<file path="src/rtl/jzjpcc_bp_pkg.sv">
// Shared types and helpers for the jzjpcc fetch-side branch predictor.
package jzjpcc_bp_pkg;

   typedef enum logic [1:0] {
      CT_NONE   = 2'd0,
      CT_BRANCH = 2'd1,
      CT_JAL    = 2'd2,
      CT_JALR   = 2'd3
   } ct_type_t;

   localparam logic [1:0] STRONG_NT = 2'b00;
   localparam logic [1:0] WEAK_NT   = 2'b01;
   localparam logic [1:0] WEAK_T    = 2'b10;
   localparam logic [1:0] STRONG_T  = 2'b11;

   function automatic logic [1:0] sat_update(input logic [1:0] cnt, input logic taken);
      if (taken) return (cnt == STRONG_T)  ? STRONG_T  : cnt + 2'b01;
      else       return (cnt == STRONG_NT) ? STRONG_NT : cnt - 2'b01;
   endfunction

endpackage

</file>
<file path="src/rtl/jzjpcc_btb_array.sv">
// Direct-mapped BTB storage: two combinational read ports (fetch, decode) and
// one synchronous write port. Only the valid bits are reset.
module jzjpcc_btb_array
   import jzjpcc_bp_pkg::*;
#(
   parameter int PC_MAX_B    = 31,
   parameter int BTB_INDEX_B = 4,
   localparam int ENTRIES    = 2 ** BTB_INDEX_B,
   localparam int PC_W       = PC_MAX_B - 1,
   localparam int TAG_W      = PC_MAX_B - BTB_INDEX_B - 1
) (
   input  logic                   clock,
   input  logic                   reset,
   input  logic [BTB_INDEX_B-1:0] i_fetch_idx,
   output logic                   o_fetch_valid,
   output logic [TAG_W-1:0]       o_fetch_tag,
   output logic [PC_W-1:0]        o_fetch_target,
   output ct_type_t               o_fetch_type,
   output logic [1:0]             o_fetch_counter,
   input  logic [BTB_INDEX_B-1:0] i_dec_idx,
   output logic                   o_dec_valid,
   output logic [TAG_W-1:0]       o_dec_tag,
   output logic [PC_W-1:0]        o_dec_target,
   output logic [1:0]             o_dec_counter,
   input  logic                   i_wr_en,
   input  logic [BTB_INDEX_B-1:0] i_wr_idx,
   input  logic                   i_wr_valid,
   input  logic [TAG_W-1:0]       i_wr_tag,
   input  logic [PC_W-1:0]        i_wr_target,
   input  ct_type_t               i_wr_type,
   input  logic [1:0]             i_wr_counter
);

   logic [ENTRIES-1:0]             r_valid;
   logic [ENTRIES-1:0][TAG_W-1:0]  r_tag;
   logic [ENTRIES-1:0][PC_W-1:0]   r_target;
   ct_type_t [ENTRIES-1:0]         r_type;
   logic [ENTRIES-1:0][1:0]        r_counter;

   assign o_fetch_valid   = r_valid[i_fetch_idx];
   assign o_fetch_tag     = r_tag[i_fetch_idx];
   assign o_fetch_target  = r_target[i_fetch_idx];
   assign o_fetch_type    = r_type[i_fetch_idx];
   assign o_fetch_counter = r_counter[i_fetch_idx];

   assign o_dec_valid     = r_valid[i_dec_idx];
   assign o_dec_tag       = r_tag[i_dec_idx];
   assign o_dec_target    = r_target[i_dec_idx];
   assign o_dec_counter   = r_counter[i_dec_idx];

   // Reset wins over a concurrent write so a flushed table stays empty.
   always_ff @(posedge clock) begin
      if (reset) begin
         r_valid <= '0;
      end else if (i_wr_en) begin
         r_valid[i_wr_idx]   <= i_wr_valid;
         r_tag[i_wr_idx]     <= i_wr_tag;
         r_target[i_wr_idx]  <= i_wr_target;
         r_type[i_wr_idx]    <= i_wr_type;
         r_counter[i_wr_idx] <= i_wr_counter;
      end
   end

endmodule

</file>
<file path="src/rtl/jzjpcc_branch_predictor.sv">
// Fetch-side next-PC predictor backed by a BTB, trained and checked from decode.
module jzjpcc_branch_predictor
   import jzjpcc_bp_pkg::*;
#(
   parameter int         PC_MAX_B      = 31,
   parameter int         BTB_INDEX_B   = 4,
   parameter logic [1:0] COUNTER_ALLOC = 2'b10,
   localparam int        PC_W          = PC_MAX_B - 1,
   localparam int        TAG_W         = PC_MAX_B - BTB_INDEX_B - 1
) (
   input  logic                clock,
   input  logic                reset,
   input  logic [PC_MAX_B:2]   currentPC_fetch,
   output logic                predictTaken_fetch,
   output logic [PC_MAX_B:2]   predictedPC_fetch,
   input  logic                updateEnable_decode,
   input  ct_type_t            ctType_decode,
   input  logic [PC_MAX_B:2]   currentPC_decode,
   input  logic                actualTaken_decode,
   input  logic [PC_MAX_B:2]   actualTarget_decode,
   input  logic                predictedTaken_decode,
   input  logic [PC_MAX_B:2]   predictedPC_decode,
   output logic                mispredict,
   output logic [PC_MAX_B:2]   correctedPC
);

   localparam logic [PC_W-1:0] PC_ONE = PC_W'(1);

   logic                   w_f_valid, w_d_valid;
   logic [TAG_W-1:0]       w_f_tag, w_d_tag;
   logic [PC_W-1:0]        w_f_target, w_d_target;
   ct_type_t               w_f_type;
   logic [1:0]             w_f_counter, w_d_counter;

   logic                   w_wr_en, w_wr_valid;
   logic [PC_W-1:0]        w_wr_target;
   logic [1:0]             w_wr_counter;

   logic                   w_f_hit, w_d_hit, w_act_taken;

   jzjpcc_btb_array #(.PC_MAX_B(PC_MAX_B), .BTB_INDEX_B(BTB_INDEX_B)) u_btb (
      .clock           (clock),
      .reset           (reset),
      .i_fetch_idx     (currentPC_fetch[BTB_INDEX_B+1:2]),
      .o_fetch_valid   (w_f_valid),
      .o_fetch_tag     (w_f_tag),
      .o_fetch_target  (w_f_target),
      .o_fetch_type    (w_f_type),
      .o_fetch_counter (w_f_counter),
      .i_dec_idx       (currentPC_decode[BTB_INDEX_B+1:2]),
      .o_dec_valid     (w_d_valid),
      .o_dec_tag       (w_d_tag),
      .o_dec_target    (w_d_target),
      .o_dec_counter   (w_d_counter),
      .i_wr_en         (w_wr_en),
      .i_wr_idx        (currentPC_decode[BTB_INDEX_B+1:2]),
      .i_wr_valid      (w_wr_valid),
      .i_wr_tag        (currentPC_decode[PC_MAX_B:BTB_INDEX_B+2]),
      .i_wr_target     (w_wr_target),
      .i_wr_type       (ctType_decode),
      .i_wr_counter    (w_wr_counter)
   );

   // Fetch lookup; jumps always redirect, branches follow the counter MSB.
   assign w_f_hit            = w_f_valid & (w_f_tag == currentPC_fetch[PC_MAX_B:BTB_INDEX_B+2]);
   assign predictTaken_fetch = w_f_hit & ((w_f_type != CT_BRANCH) | w_f_counter[1]);
   assign predictedPC_fetch  = predictTaken_fetch ? w_f_target : currentPC_fetch + PC_ONE;

   assign w_d_hit = w_d_valid & (w_d_tag == currentPC_decode[PC_MAX_B:BTB_INDEX_B+2]);

   always_comb begin
      w_wr_en      = 1'b0;
      w_wr_valid   = 1'b1;
      w_wr_target  = actualTarget_decode;
      w_wr_counter = COUNTER_ALLOC;
      case (ctType_decode)
         CT_BRANCH: begin
            if (w_d_hit) begin
               w_wr_en      = 1'b1;
               w_wr_counter = sat_update(w_d_counter, actualTaken_decode);
               w_wr_target  = actualTaken_decode ? actualTarget_decode : w_d_target;
            end else begin
               w_wr_en = actualTaken_decode;
            end
         end
         CT_JAL, CT_JALR: w_wr_en = 1'b1;
         default: begin
            w_wr_en    = w_d_hit;
            w_wr_valid = 1'b0;
         end
      endcase
      w_wr_en = w_wr_en & updateEnable_decode;
   end

   assign w_act_taken = actualTaken_decode & (ctType_decode != CT_NONE);
   assign mispredict  = updateEnable_decode &
                        ((predictedTaken_decode != w_act_taken) |
                         (w_act_taken & (predictedPC_decode != actualTarget_decode)));
   assign correctedPC = w_act_taken ? actualTarget_decode : currentPC_decode + PC_ONE;

endmodule

</file>
<file path="config.mk">
export PLATFORM = asap7
export DESIGN_NAME = jzjpcc_branch_predictor
export DESIGN_NICKNAME = d
export VERILOG_FILES = /design/src/rtl/jzjpcc_bp_pkg.sv /design/src/rtl/jzjpcc_btb_array.sv /design/src/rtl/jzjpcc_branch_predictor.sv
export SDC_FILE = /design/constraint.sdc
export NUM_CORES = 2
export LEC_CHECK = 0
export BUFFER_PORTS_ARGS = -buffer_cell BUFx4_ASAP7_75t_R
export CAP_MARGIN = 15
export CORE_MARGIN = 1.2
export CORE_UTILIZATION = 40
export CORNER = BC
export CTS_CLUSTER_SIZE = 14
export DETAILED_ROUTE_END_ITERATION = 12
export PLACE_DENSITY_LB_ADDON = 0.2
export REMOVE_ABC_BUFFERS = 1
export SETUP_SLACK_MARGIN = 50.0
export SLEW_MARGIN = 20
export SYNTH_ARGS = -nofsm -noshare
export SYNTH_HDL_FRONTEND = slang
export SYNTH_SLANG_ARGS = --single-unit
</file>
<file path="constraint.sdc">
# times in ps, capacitances in fF
create_clock -name clock -period 495 [get_ports clock]
set_clock_uncertainty 20 [all_clocks]
set_input_delay 24.75 -clock clock [delete_from_list [all_inputs] [get_ports clock]]
set_output_delay 24.75 -clock clock [all_outputs]
set_load 0.5 [all_outputs]
</file>
# Word-level counts from Yosys, hierarchy flattened
# Index checks and enable logic that the tools add are counted.
word_totals:
  register_bits: 976
  inputBits: 127
op_classes:
  addsub: 4
  n_lt_le_gt_ge: 3
  eq_ne: 9
  mux: 44
  bitwise_logic: 10
  reduce_logical: 6
op_table:
  columns: ["cell", "n"]
  rows:
  - ["$bwmux W480", 1]
  - ["$bwmux W416", 1]
  - ["$bmux W30 S4", 2]
  - ["$mux W30", 8]
  - ["$bmux W26 S4", 2]
  - ["$demux W30 S4", 1]
  - ["$demux W26 S4", 1]
  - ["$mux W26", 3]
  - ["$bwmux W32", 2]
  - ["$add A30 B1 Y30 const B", 2]
  - ["$eq A26 B26 Y1", 2]
  - ["$ne A30 B30 Y1", 1]
  - ["$bmux W2 S4", 3]
  - ["$mux W2", 9]
  - ["$bwmux W16", 1]
  - ["$lt A4 B5 Y1 const B", 2]
  - ["$bmux W1 S4", 2]
  - ["$demux W2 S4", 1]
  - ["$and A1 B1 Y1", 7]
  - ["$eq A2 B2 Y1 const B", 3]
  - ["$mux W1", 5]
  - ["$demux W1 S4", 1]
  - ["$ge A4 B1 Y1 const B", 1]
  - ["$reduce_or A3 Y1", 1]
  - ["other kinds (13)", 14]

# Longest topological paths before layout
logic_depth:
  ltp_word: 8
  mapped_depth: 17

# Hierarchy
# Synthesis repeated with hierarchy kept, for this count alone.
unflattened:
  cells_unflattened: 7067
  hier_area_um2: 842.199
modules_own_cells:
  columns: ["mod", "instances", "cells_per_inst", "area_each_um2", "seq_area_each_um2"]
  rows:
  - ["jzjpcc_btb_array", 1, 6554, 788.078, 284.602]
  - ["jzjpcc_branch_predictor", 1, 513, 54.121, 0.000]

# Worst setup path before layout
# OpenSTA, ideal clock, no wires.
synth_timing:
  path_kind: "input-to-output"
  start: "input currentPC_fetch[2] (netlist name)"
  end: "output predictedPC_fetch[31] (netlist name)"
  arrival_time_ps: 349.5
  t_required_ps: 450.2
  setup_slack_ps: 100.8
  stages: 13
  path_buffers: 3
  cell_sequence: "BUFx3 -> BUFx2 -> BUFx2 -> AND5x1 -> AND5x1 -> AND5x1 -> AND5x1 -> AND4x1 -> AND2x2 -> AND3x1 -> XNOR2x2 -> NAND2x1 -> OA21x2"
synth_via:
  elab_chain_cells: 6
  elab_cells_between_ends: 17
synth_rtl:
  columns: ["item", "line", "rtl"]
  rows:
  - ["from (decl)", "jzjpcc_branch_predictor.sv:13", "input logic [PC_MAX_B:2] currentPC_fetch,"]
  - ["$bmux W26 S4 or $bmux W2 S4 (tied branches)", "jzjpcc_btb_array.sv:41, jzjpcc_btb_array.sv:43", null]
  - ["$mux W26 (not written as such) or $mux W2 (tied branches)", "jzjpcc_btb_array.sv:41, jzjpcc_btb_array.sv:43", null]
  - ["$eq A26 B26 Y1 or $ne A2 B1 Y1 (tied branches)", "jzjpcc_branch_predictor.sv:65, jzjpcc_branch_predictor.sv:66", null]
  - ["$and A1 B1 Y1 or $or A1 B1 Y1 (tied branches)", "jzjpcc_branch_predictor.sv:65, jzjpcc_branch_predictor.sv:66", null]
  - ["$and A1 B1 Y1", "jzjpcc_branch_predictor.sv:66", "assign predictTaken_fetch = w_f_hit & ((w_f_type != CT_BRANCH) | w_f_counter[1]);"]
  - ["$mux W30 (*)", "jzjpcc_branch_predictor.sv:67", "assign predictedPC_fetch = predictTaken_fetch ? w_f_target : currentPC_fetch + PC_ONE;"]
  - ["to (decl)", "jzjpcc_branch_predictor.sv:15", "output logic [PC_MAX_B:2] predictedPC_fetch,"]
# Mark *: on every way between the ends. The rest lies on a longest branch, timed or not. The select of a mux whose other input is x is not followed.

# Worst setup path after layout
layout_timing:
  start: "input currentPC_fetch[3] (netlist name)"
  end: "output predictedPC_fetch[16] (netlist name)"
# Same word-level chain as after synthesis.

==> flow_summary_export.csv <==
group,metric,value,unit
status,status,"finished, final reports clean",
finish,fin_area,1000,um2
cts,clk_latency,85,ps
placement,place_area,940,um2
cts,ctsRootBufferMaster,"BUFx16f",
worst_setup_path,worst-path-buf-inv,6,
timing,post-route-min-period,492,ps
cts,cts_tree,"built",
logic_synthesis,syn_inst,7877,
placement,dpl.hpwl,22.8,mm
route,drt-wirelength-per-cell,4.27,um
cts,path_clk_slew,11,ps
logic_synthesis,ys_ff_latch,976,
route,remaining_drc_errors,0,
global_routing,use_m3,32.7,%
logic_synthesis,yosysSeqAreaShare,30.8,%
timing,tightest_slew,277,ps
cts,cts_buffer_depth,3,
finish,antennaDiodeCount,0,
floorplanning,coreArea,2290,um2
logic_synthesis,synthArstFlopShare,0,%
cts,cts_buffers,79,
global_routing,grt_pass1_vias,67300,
logic_synthesis,yosysTopAreaCellShare,30.8,%
finish,area_growth,8.31,%
worst_setup_path,critPathKind,"in2out",
global_routing,grtUsagem2,35.9,%
placement,gp_congestion,0.630,
route,drt_iter0_markers,2106,
logic_synthesis,syn_area,923,um2
global_routing,grt_pass1_wl,48.2,mm
route,detail-route-antenna-nets,0,
logic_synthesis,yosysTopAreaCell,"DFFHQNx1",
global_routing,grt_max_degree,115,
finish,final_nets,8100,
finish,nFillCells,11600,
worst_setup_path,critPathMaxFanout,37,
job,max_cap_viol_count,0,
power,vdd_drop_max,4.85,mV
global_routing,grt.m4_usage,6.85,%
timing,setup_viol,0,
floorplanning,die_x,50.4,um
floorplanning,top_level_ports,189,
cts,h-tree-depth,3,
worst_setup_path,critPathArrivalTime,448,ps
floorplanning,rows,177,
timing,final-hold-violation-count,0,
logic_synthesis,yosys-top-cells-area,"DFFHQNx1 (31%), OA211x2 (9.9%), AO21x1 (8.9%), NAND2x1 (7.3%), BUFx2 (5.9%)",
timing,rsz0062_at_grt,"true",
route,routed_wl,36.0,mm
cts,cts_sinks,976,
finish,drive_above_1_share,32.5,%
min_path,min_path_type,"reg2reg",
logic_synthesis,yosysWarnings,1,
worst_setup_path,worstSetupStartpointType,"input port",
worst_setup_path,path_delay_family,"simple AND/OR/NAND/NOR gates",
power,leakage,657,nW
logic_synthesis,syn_avg_cell_area,0.117,um2
route,vias_per_cell,9.79,
timing,slew_headroom,13.3,%
power,power.density,10900,nW/um2
logic_synthesis,synth_ff_type,"DFFHQNx1",
floorplanning,dieArea,2540,um2
finish,multiInputGateArea,549,um2
worst_setup_path,crit_chain,"BUFx12 > INVx1 > BUFx6f > OA211x2 > AOI211x1 > NOR3x1 > OR4x1 > OR4x1 > OR5x1 > OR5x2 > BUFx6f > BUFx12f > NAND2x1 > OA21x2 > BUFx4",
worst_setup_path,slowest_stage,"OA211x2",
route,first_pass_iters,5,
placement,io_buffers,188,
floorplanning,initial_core_util,40.3,%
worst_setup_path,crit_required,450,ps
placement,dp_worst_setup_slack,-14.9,ps
timing,finalCritPeriodShare,99.5,%
global_routing,busiest_layer,"M2",
global_routing,overflow,0,
worst_setup_path,end_kind,"primary output",
timing,fin_ws,2.50,ps
finish,ff_latch_area,285,um2
global_routing,grt_usage,16.2,%
route,vias,82500,
worst_setup_path,cp_slowest_stage_delay,46,ps
timing,timing.fmax,2.03,GHz
floorplanning,fp.dieH,50.4,um
timing,drv_slew,0,
logic_synthesis,yosys.cell_types.count,42,
repair_timing:
item | in CTS | in global routing
cloned | 3 | 0
pin swaps | 24 | 11
gates resized for setup | 60 | 20
setup endpoints to repair | 31 | 655
setup buffers | 25 | 4
hold endpoints to repair | 884 | 0
hold buffers | 238 | 0
layout by cell type (no fill, tap or decap), types with 18 or more instances in the layout:
cell,Yosys,final
OAI21x1,415,415
BUFx4,0,166
INVx1,629,624
OA211x2,781,781
DFFHQNx1,976,976
AND4x1,51,50
XNOR2x2,62,62
BUFx2,750,238
XOR2x2,24,24
NOR3x1,23,23
OR4x1,68,68
AO22x1,22,22
BUFx6f,26,188
AOI21x1,337,337
AOI22x1,18,18
BUFx24,0,80
AND2x2,165,164
OAI22x1,27,27
AND5x1,22,22
AO21x1,936,935
NOR2x1,264,251
BUFx3,50,239
OR2x2,55,55
AND3x1,323,321
NAND2x2,0,23
NAND2x1,768,745
OA21x2,491,491
OR3x1,488,484
final cells by class:
cell class	instances	share of cell area, %
Sequential cell	976	28.5
Clock buffer	83	3.46
Inverter	630	2.77
Timing Repair Buffer	852	8.91
Multi-Input combinational cell	5434	54.9
Clock inverter	5	0.184
Tap cell	443	1.29
sequential cells by signal, summed over array words and instances (netlist names):
signal and count:
u_btb.r_counter 32, u_btb.r_tag 416, u_btb.r_target 480, u_btb.r_type 32, u_btb.r_valid 16
cells by family after synthesis:
family	Yosys count	share of synthesized area (%)
DFF	976	30.8
buffers and inverters	1467	9.95
and+or+nand+nor	2263	22.1
xor gates and xnor gates	86	1.49
adders and majority gates	2	0.0284
AOI/OAI and AO/OA	3083	35.6
per-stage QoR:
step / setup TNS, ps / hold slack [ps] / cells / util, % / power, mW
2_1_floorplan: -858310 / 11.3 / 7040 / - / 6.78
3_3_place_gp: -644 / 14.4 / 8063 / 41.0 / 7.40
3_5_place_dp: -1144 / 14.5 / 8063 / 41.0 / 7.42
4_1_cts: -14.6 / 0.207 / 8417 / 43.6 / 10.8
5_1_grt: -44.0 / 12.1 / 8423 / 43.6 / 11.1
6_report: 0 / 14.7 / 8423 / 43.6 / 10.9
report_power, final:
group | switching (mW) | internal (mW) | leakage, nW | total [mW]
Combinational | 1.48 | 1.57 | 477 | 3.05
Clock | 1.25 | 2.13 | 37.1 | 3.39
Sequential | 0.475 | 3.94 | 143 | 4.42
synth_stat cells, types with 16 or more instances:
library cell / instances
OR4x1: 68
BUFx6f: 26
AND5x1: 22
AO21x1: 936
AND3x1: 323
BUFx3: 50
AND4x1: 51
NAND3x1: 17
OR3x1: 488
OA21x2: 491
OR5x1: 16
AO22x1: 22
INVx1: 629
AOI21x1: 337
NOR2x1: 264
AOI22x1: 18
AND2x2: 165
DFFHQNx1: 976
OA211x2: 781
NAND2x1: 768
OR2x2: 55
XOR2x2: 24
OAI21x1: 415
BUFx2: 750
XNOR2x2: 62
NOR3x1: 23
OAI22x1: 27
metal layers:
layer,up-vias,routed length (um)
M1,27600,-
M2,46500,12100
M3,7643,17000
M4,753,5740
M5,8,1160
M6,0,1
M7,-,0
final timing paths:
path | depth (start not counted) | startpoint | end | slack (ps)
max | 15 | currentPC_fetch[3] | predictedPC_fetch[16] | 3
min | 1 | u_btb.r_type[21] | u_btb.r_type[21] | 15
max reg2reg | 14 | u_btb.r_tag[201] | u_btb.r_tag[323] | 49
min reg2reg | 1 | u_btb.r_type[21] | u_btb.r_type[21] | 15
No activity file was read; power rests on OpenSTA's default activity.
